$ cat src/rtl/rf_seq_pkg.sv
// rf_seq_pkg: shared types and constants for the register-file op sequencer.
// Op codes, FSM state encoding and datapath widths.
package rf_seq_pkg;

  localparam int REG_AW = 5;
  localparam int REG_DW = 32;

  localparam logic [2:0] OP_ADD = 3'd0;
  localparam logic [2:0] OP_SUB = 3'd1;
  localparam logic [2:0] OP_AND = 3'd2;
  localparam logic [2:0] OP_OR  = 3'd3;
  localparam logic [2:0] OP_XOR = 3'd4;
  localparam logic [2:0] OP_NOR = 3'd5;
  localparam logic [2:0] OP_SLT = 3'd6;
  localparam logic [2:0] OP_ILL = 3'd7;

  typedef enum logic [1:0] {
    IDLE = 2'd0,
    READ = 2'd1,
    EXEC = 2'd2,
    WB   = 2'd3
  } state_t;

endpackage

$ cat src/rtl/rf_seq_alu.sv
// rf_seq_alu: combinational ALU for the op sequencer.
// Signed overflow is flagged for ADD/SUB only; op 7 reports illegal.
module rf_seq_alu
  import rf_seq_pkg::*;
(
  input  logic [2:0]        op,
  input  logic [REG_DW-1:0] a,
  input  logic [REG_DW-1:0] b,
  output logic [REG_DW-1:0] result,
  output logic              ovf,
  output logic              illegal
);

  logic [REG_DW-1:0] sum;
  logic [REG_DW-1:0] diff;
  logic              lt;

  assign sum  = a + b;
  assign diff = a - b;
  assign lt   = $signed(a) < $signed(b);

  // Select the result and flags for the requested op.
  always_comb begin
    result  = '0;
    ovf     = 1'b0;
    illegal = 1'b0;
    unique case (op)
      OP_ADD: begin
        result = sum;
        ovf    = (a[REG_DW-1] == b[REG_DW-1]) &&
                 (sum[REG_DW-1] != a[REG_DW-1]);
      end
      OP_SUB: begin
        result = diff;
        ovf    = (a[REG_DW-1] != b[REG_DW-1]) &&
                 (diff[REG_DW-1] != a[REG_DW-1]);
      end
      OP_AND: result = a & b;
      OP_OR:  result = a | b;
      OP_XOR: result = a ^ b;
      OP_NOR: result = ~(a | b);
      OP_SLT: result = {{(REG_DW-1){1'b0}}, lt};
      OP_ILL: illegal = 1'b1;
      default: illegal = 1'b1;
    endcase
  end

endmodule

$ cat src/rtl/rf_op_sequencer.sv
// rf_op_sequencer: one-at-a-time read/execute/writeback command engine.
// Optional RF_SEQ_ZERO_GUARD_EN suppresses writes to register 0.
module rf_op_sequencer
  import rf_seq_pkg::*;
(
  input  logic              clk,
  input  logic              rst_n,
  input  logic              cmd_valid,
  output logic              cmd_ready,
  input  logic [2:0]        cmd_op,
  input  logic [REG_AW-1:0] cmd_rs,
  input  logic [REG_AW-1:0] cmd_rt,
  input  logic [REG_AW-1:0] cmd_rd,
  output logic              done,
  output logic              err,
  output logic [REG_DW-1:0] result,
  output logic              ovf,
  output logic              rf_wen,
  output logic [REG_AW-1:0] rf_addr_r1,
  output logic [REG_AW-1:0] rf_addr_r2,
  output logic [REG_AW-1:0] rf_addr_w,
  output logic [REG_DW-1:0] rf_data_w,
  input  logic [REG_DW-1:0] rf_data_r1,
  input  logic [REG_DW-1:0] rf_data_r2
);

  state_t            state_q;
  state_t            state_d;
  logic              accept;
  logic [2:0]        op_q;
  logic [REG_AW-1:0] rd_q;
  logic [REG_DW-1:0] a_q;
  logic [REG_DW-1:0] b_q;
  logic [REG_DW-1:0] alu_res;
  logic              alu_ovf;
  logic              alu_ill;
  logic              zero_block;
  logic              in_exec;

  assign accept  = (state_q == IDLE) && cmd_valid && cmd_ready;
  assign in_exec = (state_q == EXEC);

`ifdef RF_SEQ_ZERO_GUARD_EN
  assign zero_block = (rd_q == '0);
`else
  assign zero_block = 1'b0;
`endif

  rf_seq_alu u_alu (
    .op      (op_q),
    .a       (a_q),
    .b       (b_q),
    .result  (alu_res),
    .ovf     (alu_ovf),
    .illegal (alu_ill)
  );

  // State register.
  always_ff @(posedge clk or negedge rst_n) begin
    if (!rst_n) state_q <= IDLE;
    else        state_q <= state_d;
  end

  // Next-state: fixed four-step walk once a command is taken.
  always_comb begin
    state_d = state_q;
    unique case (state_q)
      IDLE: if (accept) state_d = READ;
      READ: state_d = EXEC;
      EXEC: state_d = WB;
      WB:   state_d = IDLE;
      default: state_d = IDLE;
    endcase
  end

  // Ready is registered so it only rises one edge after reset release.
  always_ff @(posedge clk or negedge rst_n) begin
    if (!rst_n) cmd_ready <= 1'b0;
    else        cmd_ready <= (state_d == IDLE);
  end

  // Latch the command; read addresses are live through READ.
  always_ff @(posedge clk or negedge rst_n) begin
    if (!rst_n) begin
      op_q       <= OP_ADD;
      rd_q       <= '0;
      rf_addr_r1 <= '0;
      rf_addr_r2 <= '0;
    end else if (accept) begin
      op_q       <= cmd_op;
      rd_q       <= cmd_rd;
      rf_addr_r1 <= cmd_rs;
      rf_addr_r2 <= cmd_rt;
    end
  end

  // Capture operands at the end of READ.
  always_ff @(posedge clk or negedge rst_n) begin
    if (!rst_n) begin
      a_q <= '0;
      b_q <= '0;
    end else if (state_q == READ) begin
      a_q <= rf_data_r1;
      b_q <= rf_data_r2;
    end
  end

  // Register EXEC results; these drive the WB cycle outputs.
  always_ff @(posedge clk or negedge rst_n) begin
    if (!rst_n) begin
      done      <= 1'b0;
      err       <= 1'b0;
      ovf       <= 1'b0;
      rf_wen    <= 1'b0;
      result    <= '0;
      rf_addr_w <= '0;
      rf_data_w <= '0;
    end else begin
      done   <= in_exec;
      err    <= in_exec && alu_ill;
      rf_wen <= in_exec && !alu_ill && !zero_block;
      if (in_exec) begin
        ovf       <= alu_ovf;
        rf_addr_w <= rd_q;
        if (!alu_ill) begin
          result    <= alu_res;
          rf_data_w <= alu_res;
        end
      end
    end
  end

endmodule

$ cat config.mk
export PLATFORM = asap7
export DESIGN_NAME = rf_op_sequencer
export DESIGN_NICKNAME = d
export VERILOG_FILES = /design/src/rtl/rf_seq_pkg.sv /design/src/rtl/rf_seq_alu.sv /design/src/rtl/rf_op_sequencer.sv
export SDC_FILE = /design/constraint.sdc
export NUM_CORES = 1
export LEC_CHECK = 0
export BUFFER_PORTS_ARGS = -buffer_cell BUFx2_ASAP7_75t_R
export CORE_MARGIN = 1
export CORE_UTILIZATION = 50
export CORNER = TC
export DETAILED_ROUTE_END_ITERATION = 10
export PLACE_DENSITY = 0.72
export SETUP_SLACK_MARGIN = 15.0
export SYNTH_ARGS = -nofsm -noshare
export SYNTH_HDL_FRONTEND = slang
export SYNTH_SLANG_ARGS = --single-unit
$ cat constraint.sdc
# times in ps, capacitances in fF
create_clock -name clk -period 460 [get_ports clk]
set_input_delay 46 -clock clk [delete_from_list [all_inputs] [get_ports clk]]
set_output_delay 46 -clock clk [all_outputs]
set_load 1 [all_outputs]
* Word level (Yosys, flattened, before mapping)
Cells that the tools add are included.
Widths: inputs -> output; s select.
** Storage, ports and cells
- Logic and storage cells :: 52
- Memory bits (read-only) :: 0
- Input bits :: 85
- Output and inout bits :: 84
- Flip-flop bits (word level) :: 126
- Bits in latches :: 0
- Memories :: 0
- Bits in writable memories :: 0
** Operators by class
- Add/subtract/negate cells :: 2
- Bitwise logic cells :: 5
- Shifts and indexed selects :: 0
- Divide/modulo/power cells :: 0
- Eq/ne operators :: 14
- Multipliers :: 0
- $lt $le $gt $ge :: 1
- Reductions and logical operators :: 11
- Multiplexer cells :: 5
** Operators with widths (count)
- $pmux 32 s7 :: 1
- $add 32x32->32 :: 1
- $and 32x32->32 :: 1
- $lt 32x32->1 :: 1
- $not 32->32 :: 1
- $or 32x32->32 :: 1
- $sub 32x32->32 :: 1
- $xor 32x32->32 :: 1
- $eq 3x3->1 const B :: 4
- $pmux 2 s4 :: 1
- $eq 3x2->1 const B :: 2
- $logic_and 1x1->1 :: 6
- $eq 2x2->1 const B :: 2
- $logic_not 2->1 :: 2
- $eq 3x1->1 const B :: 1
- $logic_not 3->1 :: 1
- $ne 1x1->1 :: 3
- $eq 2x1->1 const B :: 1
- $mux 2 :: 1
- $pmux 1 s2 :: 1
- $reduce_and 2->1 :: 1
- $eq 1x1->1 :: 1
- $logic_not 1->1 :: 1
- $mux 1 :: 1
- $not 1->1 :: 1

* Logic depth before layout (Yosys ltp)
Gate-level depths: netlist of the first run.
- Word-level depth :: 6
- Depth in mapped cells :: 12

* Cells and area by module
From an unflattened synthesis of the first run, not the netlist that was laid out.
** Unflattened totals
- Cell total of the unflattened synthesis :: 1448
- Area total of the unflattened synthesis :: 174.770 um^2
** By module, submodules not included
- rf_seq_alu :: area an instance 91.650 um^2, seq. area each 0.000 um^2, cells each 864, times used 1
- rf_op_sequencer :: area an instance 83.121 um^2, seq. area each 47.764 um^2, cells each 584, times used 1

* Least setup slack after synthesis of the first run
No wires, ideal clock.
- Path type :: reg2reg
- Start point :: reg a_q[1]
- End point :: reg result[28]
- Data required time :: 441.2 ps
- Arrival :: 423.9 ps
- Period minus slack after synthesis :: 442.7 ps
- Cell stages (with the launch flop) :: 12
- Buffers on the path :: 0
- Setup slack :: 17.3 ps
- Cells stage by stage :: DFFASRHQNx1 -> INVx1 -> FAx1 -> MAJx2 -> MAJx2 -> OA211x2 -> OA21x2 -> OR5x1 -> AND3x1 -> XOR2x2 -> AO221x1 -> OA21x2
** Between the ends
- Word-level cells in the longest chain between the ends :: 2
** Ends and longest elaborated chain
- from (decl) :: line rf_op_sequencer.sv:32 : logic [REG_DW-1:0] a_q;
- from (signal assigned) :: line rf_op_sequencer.sv:103 : a_q <= rf_data_r1;
- $sub 32x32->32 or $add 32x32->32 (tied branches) :: line rf_seq_alu.sv:19, rf_seq_alu.sv:18
- $pmux 32 s7 (*) :: line rf_seq_alu.sv:27 : unique case (op)
- to (signal assigned) :: line rf_op_sequencer.sv:126 : result <= alu_res;
- to (decl) :: line rf_op_sequencer.sv:16 : output logic [REG_DW-1:0] result,
Every way passes the cells marked *; elsewhere a longest branch is shown, timed or not.
A chain may end at the register's enable or synchronous reset.

* Worst setup path after layout of the first run
- Start point :: reg a_q[0]
- End point :: reg result[28]
The elaborated chain is that of the path after synthesis.

==> metrics.txt, run 1 <==
WL M2 roughly 1.7 mm; RSZ-0062 raised after global routing true; xor/xnor share of the synthesized area 0.0735; Clock Path Buffers 2; flops & latches, synth ~130; worst stage delay on the critical path 76 ps; Final Cycle Share 0.958; CP arrival between 500 and 600 ps; average instance area after synthesis ~0.12 um2; ANT nets after route 0; vias in the first global route ~13000; row count 67; yosys warns 1; height of the die 20.4 um; RePlAce Congestion between 0.6 and 0.7; Multi-input gate area about 110 um2; Reg2Reg Capture Point result[28]$_DFFE_PN0P_; MaxCap Viol Count 0; Inst Count DP between 1500 and 2000; final wirelength 4.49 mm; fraction of the mapped netlist area in compound gates 0.284; Total Routing Usage GR 0.130; clock-pin slew on the worst setup and hold paths 17 ps; Storage cell area roughly 48 um2; IO buf count 168; Nets 1818; # DRC 0; I/O Pins 169; TritonCTS Buffers 17; crit path launch type register; post-synthesis sequential area ratio 0.282; Reg2Reg Depth 11; initial core utilization 0.509; die width between 20 and 25 um; worst skew pair latency just under 90 ps; Sink Count ~130; Core Region 332 um2; Max-slew headroom 0.455; Slew Limit Fails 0; CTS root buf BUFx4; Critical path buffers and inverters 0; Via Count between 10000 and 15000; Fillers between 1500 and 2000; R2R Setup Slk 19 ps; largest net degree at the start of global routing 69; Critical Path RT 526 ps; H-Tree Level Count 4; Hold Crit Class in -> async; first-pass GRT wire length around 6.8 mm; Synth Cell Area 169 um2; cells after synthesis ~1400; GRT overflow 0; DR pass1 iterations 4; critical path type reg -> reg; TritonCTS clock tree done; Setup violations, final 0; M4 wire length 709 um; status complete, but fails checks; largest family of logic cells by synthesized area compound AO/OA/AOI/OAI gates; DR iter-0 viols 471; largest fanout on the critical path 5; mean routed wirelength per cell 2.39 um; post-synthesis simple-gate area fraction 0.219; setup skew after layout 6.73 ps; commonest register cell after synthesis DFFASRHQNx1; M3 Routed Length 2.01 mm; post-synthesis adder-cell area fraction 0.0498; Via density 7.79; layout cell share with drive strength beyond 1 0.458; Cell Chain, Critical Path NOR2x1 > FAx1 > MAJx2 > MAJx2 > OA211x2 > OA21x2 > OR5x1 > AND3x1 > XOR2x2 > AO221x1 > OA21x2; Final Hold Vio Count 2; nature of the critical path endpoint register; Cell variety after synth 45; Layout Cells excl Fill 1877; async set or reset register ratio after synthesis 1.00; P&R area growth vs syn 18.9%; Max Fclk 2270 MHz; slowest CP cell DFFASRHQNx1; violated checks negative hold slack; Final min period approximately 440 ps; cell family with most CP delay compound AO/OA/AOI/OAI gates; setup TNS 0 ps; FF-to-FF Start a_q[0]$_DFFE_PN0P_; fin area between 200 and 250 um2; Placed Area around 190 um2; Final HPWL DP between 3 and 4 mm; hold_ws -0.469 ps; Die Area 416 um2; actual slew at the worst max-slew pin 175 ps; ant diodes 0
-- Yosys cell counts, drive strengths merged (17+ instances only) --
| cell type | instances | area share |
|---|---|---|
| AO21 | 146 | 0.075 |
| AND2 | 72 | 0.037 |
| BUF | 126 | 0.058 |
| NOR2 | 48 | 0.025 |
| INV | 131 | 0.034 |
| AO32 | 17 | 0.012 |
| XNOR2 | 41 | 0.039 |
| AO221 | 31 | 0.027 |
| OAI21 | 18 | 0.012 |
| XOR2 | 36 | 0.034 |
| OA211 | 44 | 0.030 |
| OR3 | 34 | 0.018 |
| DFFASRHQN | 126 | 0.28 |
| OR2 | 60 | 0.031 |
| OA22 | 21 | 0.018 |
| MAJ | 61 | 0.047 |
| NAND2 | 71 | 0.037 |
| AOI21 | 23 | 0.016 |
| AND3 | 94 | 0.049 |
| OA21 | 70 | 0.042 |
-- logic make-up after synthesis --
logic type	Yosys count
DFF	126
and+or+nand+nor	414
buffers and inverters	257
xor gates and xnor gates	77
AOI/OAI and AO/OA	421
other	1
adders and majority gates	63
-- worst reg2reg max path, stage delays in order, from the launching register on --
cell and delay (ps):
DFFASRHQNx1 76, NOR2x1 28, FAx1 30, MAJx2 39, MAJx2 33, OA211x2 42, OA21x2 34, OR5x1 40
AND3x1 20, XOR2x2 33, AO221x1 24, OA21x2 22
-- stage by stage --
stage | utilization | setup WS [ps] | hold WS [ps]
detailed placement | 0.561 | 18.2 | 57.7
global route | 0.606 | 11.3 | 1.16
floorplan | - | 17.3 | 24.8
global placement | 0.561 | 23.8 | 57.2
finish | 0.606 | 19.4 | -0.469
CTS | 0.603 | 16.9 | 0.762
-- final cells by class --
cell class | count | share of cell area
clock inverter | 12 | 0.00826
clock buffer | 19 | 0.0188
inverter | 131 | 0.0285
tap | 134 | 0.0194
sequential | 126 | 0.237
multi-input combinational | 975 | 0.527
tie | 126 | 0.0274
timing repair buffer | 354 | 0.134
-- cells in the final DEF, fill, tap and decap left out, types with 14 or more instances in the layout --
master,instances
BUFx2,286
AO21x1,146
INVx1,130
DFFASRHQNx1,126
TIEHIx1,126
AND3x1,93
NAND2x1,71
AND2x2,71
OA21x2,70
BUFx3,65
MAJx2,60
OR2x2,60
NOR2x1,48
OA211x2,44
XOR2x2,36
XNOR2x2,35
OR3x1,34
AO221x1,30
AOI21x1,23
OA22x2,21
OAI21x1,18
BUFx10,18
AO32x1,17
AND4x1,15
OR4x1,14
-- worst max path at each step --
stage                  startpoint                     end  slack, ps  depth (start not counted)
2_1_floorplan  a_q[1]$_DFFE_PN0P_  result[28]$_DFFE_PN0P_         17                         11
6_report       a_q[0]$_DFFE_PN0P_  result[28]$_DFFE_PN0P_         19                         11
4_1_cts        b_q[0]$_DFFE_PN0P_  result[18]$_DFFE_PN0P_         17                         12
5_1_grt        b_q[0]$_DFFE_PN0P_  result[30]$_DFFE_PN0P_         11                         13
3_3_place_gp   b_q[0]$_DFFE_PN0P_  result[18]$_DFFE_PN0P_         24                         12
3_5_place_dp   b_q[0]$_DFFE_PN0P_  result[18]$_DFFE_PN0P_         18                         12
-- state kept, by name, indices dropped and copies added (netlist names) --
register    count
cmd_ready       1
a_q            32
op_q            3
result         32
rf_addr_w       5
done            1
b_q            32
err             1
ovf             1
rf_addr_r1      5
rf_wen          1
rd_q            5
rf_addr_r2      5
state_q         2
-- repair_timing --
action	in CTS	in global routing
pin swaps	2	17
setup endpoints to repair	1	2
gates resized for setup	0	2
setup buffers	1	9
hold endpoints to repair	138	1
hold buffers	118	1
-- routing by layer --
| metal | GRT usage | share of wire | vias to the layer above |
|---|---|---|---|
| M5 | 0.0216 | 0.020 | 2 |
| M3 | 0.240 | 0.45 | 1235 |
| M1 | - | - | 5346 |
| M4 | 0.0492 | 0.16 | 115 |
| M2 | 0.326 | 0.37 | 7932 |
| M6 | 0.00122 | 0.00089 | 0 |
| M7 | 0.000136 | 0 | - |
Power of run 1 is not shown: default switching activity piles up to over one toggle a cycle in this logic, so the estimate is an artifact.
==> run 2: changes to the inputs <==
--- a/config.mk
+++ b/config.mk
@@ -5,12 +5,15 @@
 export SDC_FILE = /design/constraint.sdc
 export NUM_CORES = 1
 export LEC_CHECK = 0
+export ABC_CLOCK_PERIOD_IN_PS = 460
 export BUFFER_PORTS_ARGS = -buffer_cell BUFx2_ASAP7_75t_R
+export CELL_PAD_IN_SITES_DETAIL_PLACEMENT = 0
+export CELL_PAD_IN_SITES_GLOBAL_PLACEMENT = 2
 export CORE_MARGIN = 1
-export CORE_UTILIZATION = 50
+export CORE_UTILIZATION = 39
 export CORNER = TC
 export DETAILED_ROUTE_END_ITERATION = 10
-export PLACE_DENSITY = 0.72
+export PLACE_DENSITY_LB_ADDON = 0.1
 export SETUP_SLACK_MARGIN = 15.0
 export SYNTH_ARGS = -nofsm -noshare
 export SYNTH_HDL_FRONTEND = slang
==> run 2 against run 1 <==
- the flow now finishes without violations
- highest routed layer is now M5
- non-clock buffer count up 76
- critical endpoint unchanged
- count of clock-buffer cells in the layout down 2
- first-iteration DRC count down 28%
- critical path type unchanged
==> metrics.txt, run 2 (same netlist as run 1, synthesis figures left out) <==
status finished clean; Total Routing Usage GR 0.116 (-0.0136); row count 76 (+13%); Nets 1894 (+4.2%); Final Cycle Share 0.960 (+0.00260); setup skew after layout 14.0 ps (+7.24 ps); RePlAce Congestion 0.623 (+2.6%); clock-pin slew on the worst setup and hold paths 16 ps (about the same); first-pass GRT wire length 7.47 mm (+9.3%); Final min period 442 ps (+1.20 ps); TritonCTS clock tree done; setup TNS 0 ps (unchanged); Max Fclk 2260 MHz (-0.27%); crit path launch type register; largest net degree at the start of global routing 63 (-8.7%); mean routed wirelength per cell 2.59 um (+8.5%); Slew Limit Fails 0 (unchanged); hold_ws 9.25 ps (+9.72 ps); Max-slew headroom 0.377 (-0.0778); height of the die 22.8 um (+12%); nature of the critical path endpoint register; Multi-input gate area 106 um2 (about the same); Layout Cells excl Fill 1971 (+5.0%); Fillers 2405 (+33%); Clock Path Buffers 2 (unchanged); DR pass1 iterations 4 (unchanged); Storage cell area 47.8 um2 (unchanged); Hold Crit Class in -> reg; Core Region 427 um2 (+28%); Final Hold Vio Count 0 (-2); I/O Pins 169 (unchanged); P&R area growth vs syn 22.4%; TritonCTS Buffers 17 (unchanged); DR iter-0 viols 341 (-28%); GRT overflow 0 (unchanged); ant diodes 0 (unchanged); actual slew at the worst max-slew pin 199 ps (+24.9 ps); H-Tree Level Count 4 (unchanged); MaxCap Viol Count 0 (unchanged); Die Area 521 um2 (+25%); ANT nets after route 0 (unchanged); Via density 7.51 (-3.7%); largest fanout on the critical path 5 (unchanged); IO buf count 168 (unchanged); CP arrival 511 ps (+4 ps); die width 22.8 um (+12%); initial core utilization 0.397 (-0.113); Via Count 14800 (+1.2%); Final HPWL DP 3.85 mm (+16%); Inst Count DP 1741 (+1.4%); # DRC 0 (unchanged); vias in the first global route 12800 (+1.0%); Sink Count 126 (unchanged); Setup violations, final 0 (unchanged); most common cell after layout, fill and taps aside BUFx2; Largest regs a_q x32, b_q x32, result x32; final wirelength 5.11 mm (+14%); worst skew pair latency 98 ps (+10 ps); Critical Path RT 529 ps (+3 ps); RSZ-0062 raised after global routing false; critical path type reg -> reg; layout cell share with drive strength beyond 1 0.482 (+0.0232); commonest cells after routing, fill and taps aside 350 x BUFx2, 146 x AO21x1, 129 x INVx1; CTS root buf BUFx4
==> run 2: critical path, cell delays in order (launching register included) <==
cell,delay [ps]
DFFASRHQNx1,75
NOR2x1,28
FAx1,30
MAJx2,39
MAJx2,31
OA211x2,41
OA21x2,34
OR5x1,40
AND3x1,19
XOR2x2,32
AO221x1,24
OA21x2,22
==> run 2: layout make-up <==
type,count,area share
clock inverters,14,0.00859
well taps,152,0.0214
clock buffers,17,0.0163
inverters,131,0.0279
tie cells,126,0.0266
flip-flops and latches,126,0.231
repair buffers,430,0.158
multi-input cells,975,0.511
==> run 2: metrics by stage <==
stage / instance area [um2] / util / setup slack, ps
after floorplan: 175 / - / 17.3
after CTS: 204 / 0.479 / 12.4
final: 207 / 0.486 / 18.2
after global routing: 207 / 0.486 / 14.0
after detailed placement: 187 / 0.439 / 18.4
after global placement: 187 / 0.439 / 25.1
==> run 2: what timing repair did <==
item | 4_1_cts | 5_1_grt
setup buffers | 1 | 15
hold endpoints to repair | 113 | 19
pin swaps | 0 | 11
gates resized for setup | 1 | 2
hold buffers | 164 | 19
setup endpoints to repair | 2 | 4
==> run 2: per-layer routing <==
metal / global-route usage / vias up / wire length (um)
M7: 0 / - / 0
M2: 0.291 / 8402 / 2210
M3: 0.216 / 811 / 2350
M6: 0 / 0 / 0
M5: 0.0242 / 0 / 99
M4: 0.0383 / 94 / 446
M1: - / 5492 / -
==> run 2: final timing paths <==
check,from,end,slack (ps),depth (start not counted)
setup / recovery,b_q[0]$_DFFE_PN0P_,result[28]$_DFFE_PN0P_,18,11
hold / removal,rf_data_r2[24],b_q[24]$_DFFE_PN0P_,9,4
setup reg to reg,b_q[0]$_DFFE_PN0P_,result[28]$_DFFE_PN0P_,18,11
hold reg to reg,result[16]$_DFFE_PN0P_,result[16]$_DFFE_PN0P_,57,1
max in group asynchronous,rst_n,b_q[25]$_DFFE_PN0P_,386,4
min in group asynchronous,rst_n,b_q[26]$_DFFE_PN0P_,20,4
Power of run 2 is left out for the same reason.
==> run 3: changes to the inputs <==
--- a/config.mk
+++ b/config.mk
@@ -13,7 +13,7 @@
 export CORE_UTILIZATION = 39
 export CORNER = TC
 export DETAILED_ROUTE_END_ITERATION = 10
-export PLACE_DENSITY_LB_ADDON = 0.1
+export PLACE_DENSITY = 0.88
 export SETUP_SLACK_MARGIN = 15.0
 export SYNTH_ARGS = -nofsm -noshare
 export SYNTH_HDL_FRONTEND = slang
==> constraint.sdc (replaced) <==
# times in ps, capacitances in fF
create_clock -name clk -period 460 [get_ports clk]
set_input_delay 23 -clock clk [delete_from_list [all_inputs] [get_ports clk]]
set_output_delay 23 -clock clk [all_outputs]
set_load 1 [all_outputs]
==> run 3 against run 2 <==
- cell area rose by 3.4%
- worst hold slack got worse by 2.1 ps
- first-iteration DRC count increased by 7.9%
- count of clock-buffer cells in the layout is 6 higher
- register-to-register slack is essentially flat
- cell count increased by 4.7%
- global-route usage decreased by 0.21 points
==> metrics.txt, run 3 (same netlist as run 1, synthesis figures left out) <==
status finished clean; actual slew at the worst max-slew pin 195 ps (-4.74 ps); DR iter-0 viols 368 (+7.9%); height of the die 22.8 um (unchanged); mean routed wirelength per cell 2.41 um (-7.0%); TritonCTS Buffers 17 (unchanged); Clock Path Buffers 2 (unchanged); Via Count 15200 (+2.9%); M3 Routed Length 2.36 mm (+0.42%); critical path type reg -> reg; die width 22.8 um (unchanged); Hold Crit Class in -> reg; DR pass1 iterations 4 (unchanged); Nets 1985 (+4.8%); Hold Path Depth 5 (+1); worst skew pair latency 94 ps (-4 ps); Sink Count 126 (unchanged); setup TNS 0 ps (unchanged); Die Area 521 um2 (unchanged); CP arrival 512 ps (about the same); GRT overflow 0 (unchanged); ANT nets after route 0 (unchanged); commonest cells after routing, fill and taps aside 451 x BUFx2, 146 x AO21x1, 130 x INVx1; Slew Limit Fails 0 (unchanged); row count 76 (unchanged); RePlAce Congestion 0.615 (-1.2%); Max Fclk 2260 MHz (about the same); initial core utilization 0.397 (unchanged); Total Routing Usage GR 0.114 (-0.00214); I/O Pins 169 (unchanged); M4 wire length 541 um (+21%); Reg2Reg Depth 11 (unchanged); final wirelength 4.98 mm (-2.7%); Final min period 442 ps (-0.282 ps); largest net degree at the start of global routing 70 (+11%); Final Cycle Share 0.960 (about the same); IO buf count 168 (unchanged); P&R area growth vs syn 26.6%; crit path launch type register; # DRC 0 (unchanged); RSZ-0062 raised after global routing true; vias in the first global route 13600 (+5.9%); nature of the critical path endpoint register; Largest regs a_q x32, b_q x32, result x32; first-pass GRT wire length 7.50 mm (+0.44%); TritonCTS clock tree done; Max-slew headroom 0.392 (+0.0148); Core Region 427 um2 (unchanged); ant diodes 0 (unchanged); H-Tree Level Count 4 (unchanged); setup skew after layout 8.71 ps (-5.27 ps); layout cell share with drive strength beyond 1 0.506 (+0.0244); Final HPWL DP 3.64 mm (-5.4%); largest fanout on the critical path 5 (unchanged); MaxCap Viol Count 0 (unchanged); most common cell after layout, fill and taps aside BUFx2; CTS root buf BUFx4; Setup violations, final 0 (unchanged); Final Hold Vio Count 0 (unchanged); clock-pin slew on the worst setup and hold paths 16 ps (about the same); Critical Path RT 530 ps (about the same); R2R Setup Slk 18 ps (about the same); Via density 7.38 (-1.7%); WL M2 1.96 mm (-11%)
==> run 3: cell count changes in the layout (fill, tap and decap cells not counted), moves of 2 or more <==
| cell | previous run | this run |
|---|---|---|
| INVx3 | 3 | 0 |
| BUFx6f | 2 | 7 |
| CKINVDCx5p33 | 2 | 0 |
| BUFx10 | 16 | 20 |
| BUFx3 | 77 | 61 |
| BUFx2 | 350 | 451 |
| BUFx8 | 0 | 3 |
==> run 3: area by class of cell <==
cell class	instances	area (um2)
clock buffers	23	4.53
clock inverters	9	0.860
fillers	2313	212
inverters	131	5.74
multi-input cells	975	106
flip-flops and latches	126	47.8
well taps	152	4.43
tie cells	126	5.51
repair buffers	521	39.5
==> run 3: path summary, 6_finish.rpt <==
path | start | to
min in group asynchronous | rst_n | a_q[30]$_DFFE_PN0P_
worst min register to register | result[29]$_DFFE_PN0P_ | result[29]$_DFFE_PN0P_
max in group asynchronous | rst_n | result[7]$_DFFE_PN0P_
worst max register to register | b_q[0]$_DFFE_PN0P_ | result[28]$_DFFE_PN0P_
worst max-delay path | b_q[0]$_DFFE_PN0P_ | result[28]$_DFFE_PN0P_
worst min-delay path | rf_data_r1[15] | a_q[15]$_DFFE_PN0P_
==> run 3: critical path, stage by stage (launching register included) <==
cell         delay, ps
DFFASRHQNx1         72
NOR2x1              26
FAx1                28
MAJx2               36
MAJx2               32
OA211x2             42
OA21x2              34
OR5x1               49
AND3x1              21
XOR2x2              33
AO221x1             24
OA21x2              21
==> run 3: per-layer routing <==
layer,share of wire,GRT usage,up-vias
M6,0,0,0
M1,-,-,5679
M7,0,0,-
M5,0.022,0.0242,2
M2,0.39,0.274,8510
M3,0.48,0.220,934
M4,0.11,0.0394,104
==> run 3: stage by stage <==
step	cells	utilization	worst slack (ps)	hold slack, ps	cell area, um2
floorplan	1484	-	17.3	1.84	175
detailed placement	1738	0.439	20.1	47.8	187
global route	2063	0.502	12.2	0.614	214
CTS	2052	0.500	15.6	0.950	213
finish	2063	0.502	18.5	7.12	214
global placement	1738	0.439	23.3	47.6	187
==> run 3: what timing repair did <==
action                                 CTS  global route
hold buffers                           281             4
setup buffers                            1             7
pin swaps                                1             2
setup endpoints to repair                1             3
endpoints found under the hold margin  152             4
Power of run 3 is left out for the same reason.
